--- src/rtl/seg_scan_ctrl_pkg.sv ---
// Shared constants for the multiplexed 7-segment scanner: segment encodings,
// brightness phase count and the scan sequencer state type.
package seg_scan_ctrl_pkg;

  localparam logic [6:0] SEG_BLANK  = 7'h7F;
  localparam int         NUM_PHASES = 16;

  // Active-low gfedcba patterns, entry 15 (F) first so SEG_HEX[n] is digit n.
  localparam logic [15:0][6:0] SEG_HEX = {
    7'h0E, 7'h06, 7'h21, 7'h46, 7'h03, 7'h08, 7'h10, 7'h00,
    7'h78, 7'h02, 7'h12, 7'h19, 7'h30, 7'h24, 7'h79, 7'h40
  };

  typedef enum logic {
    ST_INIT = 1'b0,
    ST_SCAN = 1'b1
  } scan_state_e;

endpackage

--- src/rtl/seg_scan_ctrl_hex.sv ---
// Hex nibble to active-low 7-segment pattern, purely combinational.
module seg_hex_decoder
  import seg_scan_ctrl_pkg::*;
(
  input  logic [3:0] nib_i,
  output logic [6:0] seg_o
);

  assign seg_o = SEG_HEX[nib_i];

endmodule

--- src/rtl/seg_scan_ctrl.sv ---
// Multiplexed common-anode 7-segment scan controller with PWM brightness,
// anti-ghost blanking, leading-zero suppression and per-frame snapshots.
//
// state   | meaning
// ST_INIT | first cycle after reset release: take the initial snapshot
// ST_SCAN | free-running cyc/phase/digit scan, snapshot on digit wrap
module seg_scan_ctrl
  import seg_scan_ctrl_pkg::*;
#(
  parameter int NUM_DIGITS = 8,
  parameter int PHASE_CYC  = 390
) (
  input  logic                    clk,
  input  logic                    rst_n,
  input  logic [4*NUM_DIGITS-1:0] data_i,
  input  logic [NUM_DIGITS-1:0]   dp_i,
  input  logic [NUM_DIGITS-1:0]   mask_i,
  input  logic [3:0]              bright_i,
  input  logic                    lz_en_i,
  output logic [6:0]              seg_o,
  output logic                    dp_o,
  output logic [NUM_DIGITS-1:0]   en_o,
  output logic                    frame_o
);

  localparam int DW = (NUM_DIGITS > 1) ? $clog2(NUM_DIGITS) : 1;
  localparam int CW = (PHASE_CYC > 1) ? $clog2(PHASE_CYC) : 1;

  scan_state_e             state_q, state_d;
  logic [CW-1:0]           cyc_q, cyc_d;
  logic [3:0]              phase_q, phase_d;
  logic [DW-1:0]           dig_q, dig_d;
  logic                    snap_take;

  logic [4*NUM_DIGITS-1:0] data_s_q;
  logic [NUM_DIGITS-1:0]   dp_s_q, mask_s_q;
  logic [3:0]              bright_s_q;
  logic                    lz_s_q;

  logic [6:0]              seg_q, seg_d, seg_dec;
  logic                    dp_q, dp_d, frame_q;
  logic [NUM_DIGITS-1:0]   en_q, en_d, sup;
  logic                    zero_run, digit_on;

  always_comb begin
    state_d   = state_q;
    cyc_d     = cyc_q;
    phase_d   = phase_q;
    dig_d     = dig_q;
    snap_take = 1'b0;
    case (state_q)
      ST_INIT: begin
        snap_take = 1'b1;
        state_d   = ST_SCAN;
      end
      ST_SCAN: begin
        if (cyc_q == CW'(PHASE_CYC - 1)) begin
          cyc_d   = '0;
          phase_d = phase_q + 4'd1;
          if (phase_q == 4'(NUM_PHASES - 1)) begin
            if (dig_q == DW'(NUM_DIGITS - 1)) begin
              dig_d     = '0;
              snap_take = 1'b1;
            end else begin
              dig_d = dig_q + DW'(1);
            end
          end
        end else begin
          cyc_d = cyc_q + CW'(1);
        end
      end
      default: state_d = ST_INIT;
    endcase
  end

  // A digit is suppressed when it and every digit to its left is a bare zero.
  always_comb begin
    sup      = '0;
    zero_run = 1'b1;
    for (int k = NUM_DIGITS - 1; k >= 1; k--) begin
      zero_run = zero_run & (data_s_q[4*k +: 4] == 4'h0) & ~dp_s_q[k];
      sup[k]   = lz_s_q & zero_run;
    end
  end

  seg_hex_decoder u_dec (
    .nib_i (data_s_q[{dig_q, 2'b00} +: 4]),
    .seg_o (seg_dec)
  );

  assign digit_on = (phase_q != 4'd0) && (phase_q <= bright_s_q) &&
                    !mask_s_q[dig_q] && !sup[dig_q];

  always_comb begin
    en_d = '1;
    if (digit_on) en_d[dig_q] = 1'b0;
    seg_d = digit_on ? seg_dec : SEG_BLANK;
    dp_d  = digit_on ? ~dp_s_q[dig_q] : 1'b1;
  end

  always_ff @(posedge clk or negedge rst_n) begin
    if (!rst_n) begin
      state_q    <= ST_INIT;
      cyc_q      <= '0;
      phase_q    <= '0;
      dig_q      <= '0;
      data_s_q   <= '0;
      dp_s_q     <= '0;
      mask_s_q   <= '0;
      bright_s_q <= '0;
      lz_s_q     <= 1'b0;
      seg_q      <= SEG_BLANK;
      dp_q       <= 1'b1;
      en_q       <= '1;
      frame_q    <= 1'b0;
    end else begin
      state_q <= state_d;
      cyc_q   <= cyc_d;
      phase_q <= phase_d;
      dig_q   <= dig_d;
      if (snap_take) begin
        data_s_q   <= data_i;
        dp_s_q     <= dp_i;
        mask_s_q   <= mask_i;
        bright_s_q <= bright_i;
        lz_s_q     <= lz_en_i;
      end
      seg_q   <= seg_d;
      dp_q    <= dp_d;
      en_q    <= en_d;
      frame_q <= snap_take;
    end
  end

  assign seg_o   = seg_q;
  assign dp_o    = dp_q;
  assign en_o    = en_q;
  assign frame_o = frame_q;

endmodule

--- config.mk ---
export PLATFORM = asap7
export DESIGN_NAME = seg_scan_ctrl
export DESIGN_NICKNAME = d
export VERILOG_FILES = /design/src/rtl/seg_scan_ctrl_pkg.sv /design/src/rtl/seg_scan_ctrl_hex.sv /design/src/rtl/seg_scan_ctrl.sv
export SDC_FILE = /design/constraint.sdc
export NUM_CORES = 1
export LEC_CHECK = 0
export BUFFER_PORTS_ARGS = -buffer_cell BUFx4_ASAP7_75t_R
export CAP_MARGIN = 0
export CORE_ASPECT_RATIO = 0.9
export CORE_MARGIN = 3
export CORE_UTILIZATION = 30
export CORNER = WC
export CTS_CLUSTER_DIAMETER = 40
export CTS_CLUSTER_SIZE = 25
export DETAILED_ROUTE_END_ITERATION = 8
export GPL_TIMING_DRIVEN = 0
export SLEW_MARGIN = 20
export SYNTH_ARGS = -nofsm -noshare
export SYNTH_HDL_FRONTEND = slang
export SYNTH_SLANG_ARGS = --single-unit
export TNS_END_PERCENT = 30
--- constraint.sdc ---
# times in ps, capacitances in fF
create_clock -name clk -period 590 [get_ports clk]
set_input_delay 118 -clock clk [delete_from_list [all_inputs] [get_ports clk]]
set_output_delay 118 -clock clk [all_outputs]
set_load 1 [all_outputs]
==> impl_metrics.toml, run 1 <==
[placement]
place_hpwl_um = 1270
place_congestion = 0.555
place_area_um2 = 79.9
io_buffers = 71

[drt]
detail_route.first_pass.iterations = 4
viasPerCell = 6.42
wl_per_cell_um = 2.23
route.detailed.drc = 0
drt_iter0_drc = 96
ant_nets = 0
num_vias = 4601
wirelength_um = 1600

[final_layout]
syn2layout_area_growth_pct = 25.9
layout-drive-gt1-share_pct = 34.2
final.fill_count = 1040
stdcell_area_um2 = 82.2
multi_input_area_um2 = 27.6
nets = 668
fin_util_pct = 39.3
seq_area_um2 = 33.0
n_antenna_cell = 0

[yosys]
yosysSeqAreaShare_pct = 50.5
netlist_instances = 434
synth_top_area_share_pct = 50.5
synth-main-ff-cell = "DFFASRHQNx1"
syn_area_per_cell_um2 = 0.150
yosysUniqueCellTypes = 37
synthTopCellsByCount = "DFFASRHQNx1 (87), NOR2x1 (46), INVx1 (42), AO21x1 (40), AO21x2 (30)"
ys_warn_count = 1
ys_seq_elements = 87
yosysTopAreaCell = "DFFASRHQNx1"
syn_area_um2 = 65.3
synth.area.top_cells = "DFFASRHQNx1 (51%), NOR2x1 (6.2%), AO21x1 (5.4%)"
synth.most_common_cell = "DFFASRHQNx1"
async_flop_share_pct = 100

[status]
outcome = "finished, final reports clean"

[global_route]
grt_overflow = 0
grt_pass1_wl_um = 2420
grt_pass1_vias = 4261
groute.usage.overall_pct = 4.47
grt_max_degree = 32

[sta]
finalMaxSlewViolations = 0
period_needed_ps = 572
tightest_slew_ps = 117
fmax_ghz = 1.75
slew_headroom_pct = 63.4
period_share_pct = 96.9
clock_skew_ps = 8.18
fin_hold_ws_ps = 24.1
setup_violations = 0
hold_viol = 0
rsz0062_at_grt = "false"
setup_tns_ps = 0

[die]
core_area_um2 = 209
die_h_um = 20.0
row_count = 50
dieArea_um2 = 431
ios = 72
start_util_pct = 31.2
die_w_um = 21.5

[critical_path]
cp_max_fo = 10
setup.worst_path.class = "flop to flop"
worst_ep_required_time_ps = 655
endpoint_kind = "flop"
cp_slowest_cell = "OR4x2"
crit_buf_inv = 3
path_delay_family = "simple AND/OR/NAND/NOR gates"
max_stage_delay_ps = 98
rrSetupSlack_ps = 18
crit_chain = "INVx1 > OR4x1 > OR5x1 > OR4x2 > NAND2x2 > BUFx6f > BUFx3 > AO21x2"
worst_ep_arrival_time_ps = 637
startpoint_type = "flop"

[clocking]
clk_pin_slew_ps = 38
clock_sinks = 87
cts_root_buf = "BUFx4"
cts_buffers = 9
cts_tree = "done"
h-tree-depth = 3
ctsResizeCount = 0
clockBufferDepth = 2
clkLatencyLatePin_ps = 96

[min_path]
min_path_type = "input port to async pin"

[power]
power_frac_comb_pct = 23.1
netSwitchingPower_w = 0.0000850
power_density_nw_per_um2 = 3480
swShare_pct = 29.7
p_clk_share_pct = 29.0
ir_drop_uv = 1290
p_int_w = 0.000200
leakagePower_nw = 821
power_frac_seq_pct = 48.0

[run]
drv_cap = 0
metal layers:
layer / global-route usage [%] / routed length, um / vias to the layer above
M3: 7.41 / 677 / 263
M6: 0 / 0 / 0
M5: 2.33 / 101 / 0
M4: 2.31 / 190 / 54
M2: 10.1 / 632 / 2536
M1: - / - / 1748
M7: 0 / 0 / -
power by group through the flow:
stage,sequential [W],combinational [W],clock [W]
after CTS,0.000138,0.0000626,0.0000850
after global routing,0.000138,0.0000694,0.0000885
final,0.000137,0.0000659,0.0000828
after detailed placement,0.000141,0.0000622,0
after global placement,0.000141,0.0000601,0
after floorplan,0.000139,0.0000462,0
worst register-to-register path, stage delays in order (launching register included):
cell,delay [ps]
DFFASRHQNx1,93
INVx1,24
OR4x1,70
OR5x1,91
OR4x2,98
NAND2x2,31
BUFx6f,45
BUFx3,51
AO21x2,40
kinds of logic after synthesis:
kind of cell             after synthesis  synth area share (%)
AO/OA/AOI/OAI                        107                  17.3
XOR/XNOR                              10                  2.46
adder cells (fa/ha/maj)                1                 0.201
buffers and inverters                 69                  7.06
flip-flops                            87                  50.5
other                                  1                0.0670
AND/OR/NAND/NOR                      159                  22.4
area by class of cell:
type,instances,area share [%]
plain buffers,26,3.30
clock buffers,13,1.88
clock inverters,2,0.195
inverters,43,2.31
multi-input cells,277,33.6
flip-flops and latches,87,40.1
well taps,100,3.55
tie cells,88,4.68
repair buffers,81,10.3
path summary, 6_finish.rpt:
kind | start | to | depth (start not counted)
setup / recovery | cyc_q[6]$_DFFE_PN0P_ | data_s_q[30]$_DFFE_PN0P_ | 8
hold / removal | rst_n | cyc_q[5]$_DFFE_PN0P_ | 1
setup reg to reg | cyc_q[6]$_DFFE_PN0P_ | data_s_q[30]$_DFFE_PN0P_ | 8
hold reg to reg | data_s_q[28]$_DFFE_PN0P_ | data_s_q[28]$_DFFE_PN0P_ | 1
max in group asynchronous | rst_n | seg_o[1]$_DFF_PN1_ | 2
min in group clk | data_i[29] | data_s_q[29]$_DFFE_PN0P_ | 2
registers in the layout, indices dropped and copies added (netlist names), 3 cells and up:
name        count
data_s_q       32
cyc_q           9
dp_s_q          8
en_o            8
mask_s_q        8
seg_o           7
bright_s_q      4
phase_q         4
dig_q           3
repair_timing:
action	4_1_cts	5_1_grt
hold buffers	0	0
pin swaps	0	1
setup endpoints to repair	29	38
setup buffers	2	6
cell usage in the layout, fill, tap and decap left out, drive strengths merged, types with 2 or more instances in the layout:
cell type,n
INV,45
AO21,70
DFFASRHQN,87
OR3,20
OAI21,4
NOR2,46
OR4,8
OA211,11
OR5,2
BUF,120
XOR2,4
NAND2,17
AO221,6
OR2,3
OA21,5
AND3,22
OA22,3
AO22,2
AND2,23
AND5,4
XNOR2,6
TIEHI,88
AND4,12
AOI211,3
per-stage QoR:
stage | setup slack, ps | total power (W) | instances
after floorplan | 53.4 | 0.000185 | 521
after global placement | 11.5 | 0.000201 | 692
after detailed placement | 2.46 | 0.000203 | 694
after CTS | 2.87 | 0.000286 | 711
after global routing | 6.27 | 0.000296 | 717
final | 18.5 | 0.000286 | 717
Note: power is estimated with default switching activity, not from simulation.
==> run 2: changes to the inputs <==
SETUP_SLACK_MARGIN = 15.0   (was unset)
clock period = 730 ps   (was 590 ps; I/O delays follow)
==> impl_metrics.toml, run 2 (synthesized netlist as in run 1, its figures left out) <==
[status]
outcome = "finished, final reports clean"

[sta]
setup_tns_ps = 0
rsz0062_at_grt = "false"
tightest_slew_ps = 117
setup_violations = 0
hold_viol = 0
fmax_ghz = 1.68
slew_headroom_pct = 63.5
period_share_pct = 81.4
period_needed_ps = 594
clock_skew_ps = 8.15
finalMaxSlewViolations = 0

[critical_path]
worst_ep_required_time_ps = 795
startpoint_type = "flop"
crit_chain = "OR3x1 > OR5x1 > OR4x2 > NAND2x2 > BUFx6f > BUFx3 > AO21x2"
cp_slowest_cell = "DFFASRHQNx1"
worst_ep_arrival_time_ps = 660
endpoint_kind = "flop"
cp_max_fo = 10
path_delay_family = "simple AND/OR/NAND/NOR gates"
worstReg2RegEnd = "data_s_q[30]$_DFFE_PN0P_"
rrSetupSlack_ps = 136
r2r_start = "state_q$_DFF_PN0_"
reg2regPathDepth = 7
max_stage_delay_ps = 125
setup.worst_path.class = "flop to flop"
crit_buf_inv = 2

[final_layout]
multi_input_area_um2 = 27.6
final.fill_count = 1038
layout_common_cells = "TIEHIx1 (88), DFFASRHQNx1 (87), BUFx4 (79)"
n_antenna_cell = 0
top_regs = "data_s_q x32, cyc_q x9"
syn2layout_area_growth_pct = 25.0
seq_area_um2 = 33.0
final_common_cell = "TIEHIx1"
largest_reg_flops = 32
largest-register = "data_s_q"
layout-drive-gt1-share_pct = 33.3
stdcell_area_um2 = 81.6
nets = 660

[die]
start_util_pct = 31.2
die_h_um = 20.0
ios = 72
row_count = 50
die_w_um = 21.5
core_area_um2 = 209
dieArea_um2 = 431

[drt]
drt_iter0_drc = 96
route.detailed.drc = 0
detail_route.first_pass.iterations = 4
viasPerCell = 6.50
wl_per_cell_um = 2.25
num_vias = 4605
wirelength_um = 1600
ant_nets = 0

[power]
power_density_nw_per_um2 = 2810
power_frac_comb_pct = 22.0
p_clk_share_pct = 29.2
p_int_w = 0.000160
netSwitchingPower_w = 0.0000682
power_frac_seq_pct = 48.7
swShare_pct = 29.8
leakagePower_nw = 811
ir_drop_uv = 984

[placement]
place_area_um2 = 79.9
place_congestion = 0.555
io_buffers = 71
place_hpwl_um = 1270

[clocking]
cts_root_buf = "BUFx4"
clkLatencyLatePin_ps = 96
cts_hold_buffers = 0
cts_buffers = 9
cts_tree = "done"
h-tree-depth = 3
ctsResizeCount = 0
clk_pin_slew_ps = 38
postCtsSetupRepairBufs = 0
clockBufferDepth = 2
clock_sinks = 87

[run]
drv_cap = 0

[global_route]
grt_max_degree = 32
grt_overflow = 0
grt_pass1_vias = 4256
grt_pass1_wl_um = 2410
groute.usage.overall_pct = 4.46

[min_path]
min_path_type = "input port to async pin"
run 2: layout make-up:
| cell class | count | share of cell area, % |
|---|---|---|
| flip-flops and latches | 87 | 40.4 |
| multi-input cells | 277 | 33.9 |
| repair buffers | 73 | 9.69 |
| tie cells | 88 | 4.72 |
| well taps | 100 | 3.57 |
| plain buffers | 26 | 3.32 |
| inverters | 43 | 2.32 |
| clock buffers | 13 | 1.89 |
| clock inverters | 2 | 0.197 |
run 2: how the worst max path moves through the flow:
| stage | start | endpoint | slack (ps) | cells after the start |
|---|---|---|---|---|
| 2_1_floorplan | state_q$_DFF_PN0_ | data_s_q[0]$_DFFE_PN0P_ | 193 | 7 |
| 3_3_place_gp | state_q$_DFF_PN0_ | data_s_q[5]$_DFFE_PN0P_ | 152 | 7 |
| 3_5_place_dp | state_q$_DFF_PN0_ | data_s_q[0]$_DFFE_PN0P_ | 142 | 7 |
| 4_1_cts | state_q$_DFF_PN0_ | data_s_q[30]$_DFFE_PN0P_ | 133 | 7 |
| 5_1_grt | state_q$_DFF_PN0_ | dp_s_q[6]$_DFFE_PN0P_ | 121 | 7 |
| 6_report | state_q$_DFF_PN0_ | data_s_q[30]$_DFFE_PN0P_ | 136 | 7 |
run 2: stage by stage:
stage | total power [W] | utilization (%) | hold WS (ps) | setup WS, ps | cells
after global routing | 0.000237 | 39.0 | 43.7 | 121 | 709
after global placement | 0.000163 | 37.9 | 103 | 152 | 692
after CTS | 0.000231 | 39.0 | 50.1 | 133 | 709
after detailed placement | 0.000164 | 38.2 | 105 | 142 | 694
after floorplan | 0.000149 | - | 87.7 | 193 | 521
final | 0.000229 | 39.0 | 52.5 | 136 | 709
run 2: power by group through the flow:
stage / logic, W / registers, W / clock network [W]
2_1_floorplan: 0.0000375 / 0.000112 / 0
3_3_place_gp: 0.0000487 / 0.000114 / 0
3_5_place_dp: 0.0000503 / 0.000114 / 0
4_1_cts: 0.0000505 / 0.000112 / 0.0000687
5_1_grt: 0.0000532 / 0.000112 / 0.0000716
6_report: 0.0000505 / 0.000112 / 0.0000670
run 2: routing by layer:
metal / global-route usage (%) / wire length, um / up-vias
M7: 0 / 0 / -
M3: 7.39 / 678 / 265
M6: 0 / 0 / 0
M1: - / - / 1732
M4: 2.31 / 193 / 54
M2: 10.1 / 620 / 2554
M5: 2.33 / 103 / 0
==> run 3: changes to the inputs <==
clock period = 490 ps   (was 730 ps; I/O delays follow)
==> impl_metrics.toml, run 3 (synthesized netlist as in run 1, its figures left out) <==
[sta]
clock_skew_ps = 7.94
setup_violations = 55
tightest_slew_ps = 96.3
period_needed_ps = 517
finalMaxSlewViolations = 0
rsz0062_at_grt = "true"
setup_tns_ps = -1191
fmax_ghz = 1.93
period_share_pct = 106
slew_headroom_pct = 69.9
fin_ws_ps = -27.2
hold_viol = 0

[die]
dieArea_um2 = 431
row_count = 50
die_w_um = 21.5
core_area_um2 = 209
start_util_pct = 31.2
die_h_um = 20.0
ios = 72

[drt]
ant_nets = 0
detail_route.first_pass.iterations = 4
viasPerCell = 6.55
route.detailed.drc = 0
num_vias = 4796
drt_iter0_drc = 176
wl_per_cell_um = 2.26
wirelength_um = 1650

[critical_path]
crit_buf_inv = 2
crit_chain = "OR3x1 > OR5x1 > OR4x2 > NAND2x2 > BUFx12f > BUFx6f > AO21x2"
setup.worst_path.class = "flop to flop"
max_stage_delay_ps = 118
worst_ep_required_time_ps = 556
cp_slowest_cell = "DFFASRHQNx1"
cp_max_fo = 10
worst_ep_arrival_time_ps = 583
endpoint_kind = "flop"
path_delay_family = "simple AND/OR/NAND/NOR gates"
startpoint_type = "flop"

[placement]
place_congestion = 0.556
place_hpwl_um = 1260
io_buffers = 71
place_area_um2 = 80.2

[global_route]
grt.busiest_layer = "M2"
grt_pass1_wl_um = 2500
globalRoutem2Util_pct = 10.3
m4_usage_pct = 2.51
grt_overflow = 0
grtUsagem3_pct = 7.35
groute.usage.overall_pct = 4.59
grt_pass1_vias = 4469
grt_max_degree = 40

[final_layout]
nets = 682
n_antenna_cell = 0
layout-drive-gt1-share_pct = 36.9
top_regs = "data_s_q x32, cyc_q x9"
syn2layout_area_growth_pct = 30.8
stdcell_area_um2 = 85.4
final_common_cell = "TIEHIx1"
largest-register = "data_s_q"
layout_common_cells = "TIEHIx1 (88), DFFASRHQNx1 (87), BUFx4 (79)"
largest_reg_flops = 32

[power]
power_density_nw_per_um2 = 4100
leakagePower_nw = 899
ir_drop_uv = 1530

[status]
outcome = "finished with violations"
violations = "setup timing"

[clocking]
cts_buffers = 9
cts_tree = "done"
clock_sinks = 87
clk_pin_slew_ps = 39
clkLatencyLatePin_ps = 96
clockBufferDepth = 2
h-tree-depth = 3
cts_root_buf = "BUFx4"

[run]
drv_cap = 0

[min_path]
min_path_type = "input port to async pin"
==> run 3: per-layer routing <==
layer	vias to the layer above	wire (um)
M6	0	0
M2	2682	653
M3	282	664
M5	0	135
M4	55	200
M7	-	0
M1	1777	-
==> run 3: area by class of cell <==
type	instances	area, um2
multi-input combinational	277	28.1
buffer	26	4.11
timing repair buffer	95	9.81
fill	1052	124
sequential	87	33.0
tap	100	2.92
clock buffer	14	1.59
tie	88	3.85
clock inverter	2	0.160
inverter	43	1.91
==> run 3: what timing repair did <==
| item | CTS | global route |
|---|---|---|
| gates resized for setup | 33 | 9 |
| pin swaps | 30 | 16 |
| hold buffers | 1 | 0 |
| endpoints found under the setup margin | 70 | 67 |
| gates cloned | 1 | 2 |
| setup buffers | 16 | 2 |
| hold endpoints to repair | 15 | 0 |
==> run 3: metrics by stage <==
stage	hold WS [ps]	power, W	util (%)	setup WS (ps)	std cells
after CTS	19.0	0.000349	40.5	-26.7	728
after floorplan	55.2	0.000223	-	-41.6	521
after detailed placement	107	0.000245	38.3	-82.3	694
after global placement	107	0.000242	38.0	-78.1	692
after global routing	14.4	0.000363	40.8	-35.1	732
final	21.7	0.000350	40.8	-27.2	732
==> run 3: path summary, 6_finish.rpt <==
path / startpoint / end / slack, ps / cells past startpoint
worst max-delay path: phase_q[2]$_DFFE_PN0P_ / data_s_q[9]$_DFFE_PN0P_ / -27 / 7
worst min-delay path: rst_n / cyc_q[2]$_DFFE_PN0P_ / 22 / 2
worst max register to register: phase_q[2]$_DFFE_PN0P_ / data_s_q[9]$_DFFE_PN0P_ / -27 / 7
worst min register to register: data_s_q[28]$_DFFE_PN0P_ / data_s_q[28]$_DFFE_PN0P_ / 106 / 1
max in group asynchronous: rst_n / seg_o[4]$_DFF_PN1_ / 347 / 3
min in group clk: data_i[31] / data_s_q[31]$_DFFE_PN0P_ / 38 / 2
==> run 3: report_power, final <==
part	switching [W]	total [W]	internal, W
Clock	0.0000537	0.000100	0.0000464
Combinational	0.0000354	0.0000846	0.0000486
Sequential	0.0000152	0.000165	0.000150
Total	0.000104	0.000350	0.000245
==> run 3: worst register-to-register path, delay by kind of cell, from the launching register on <==
family / cells / stage delay [ps]
AOI/OAI and AO/OA: 1 / 33
buffers and inverters: 2 / 77
DFF: 1 / 118
and+or+nand+nor: 4 / 260
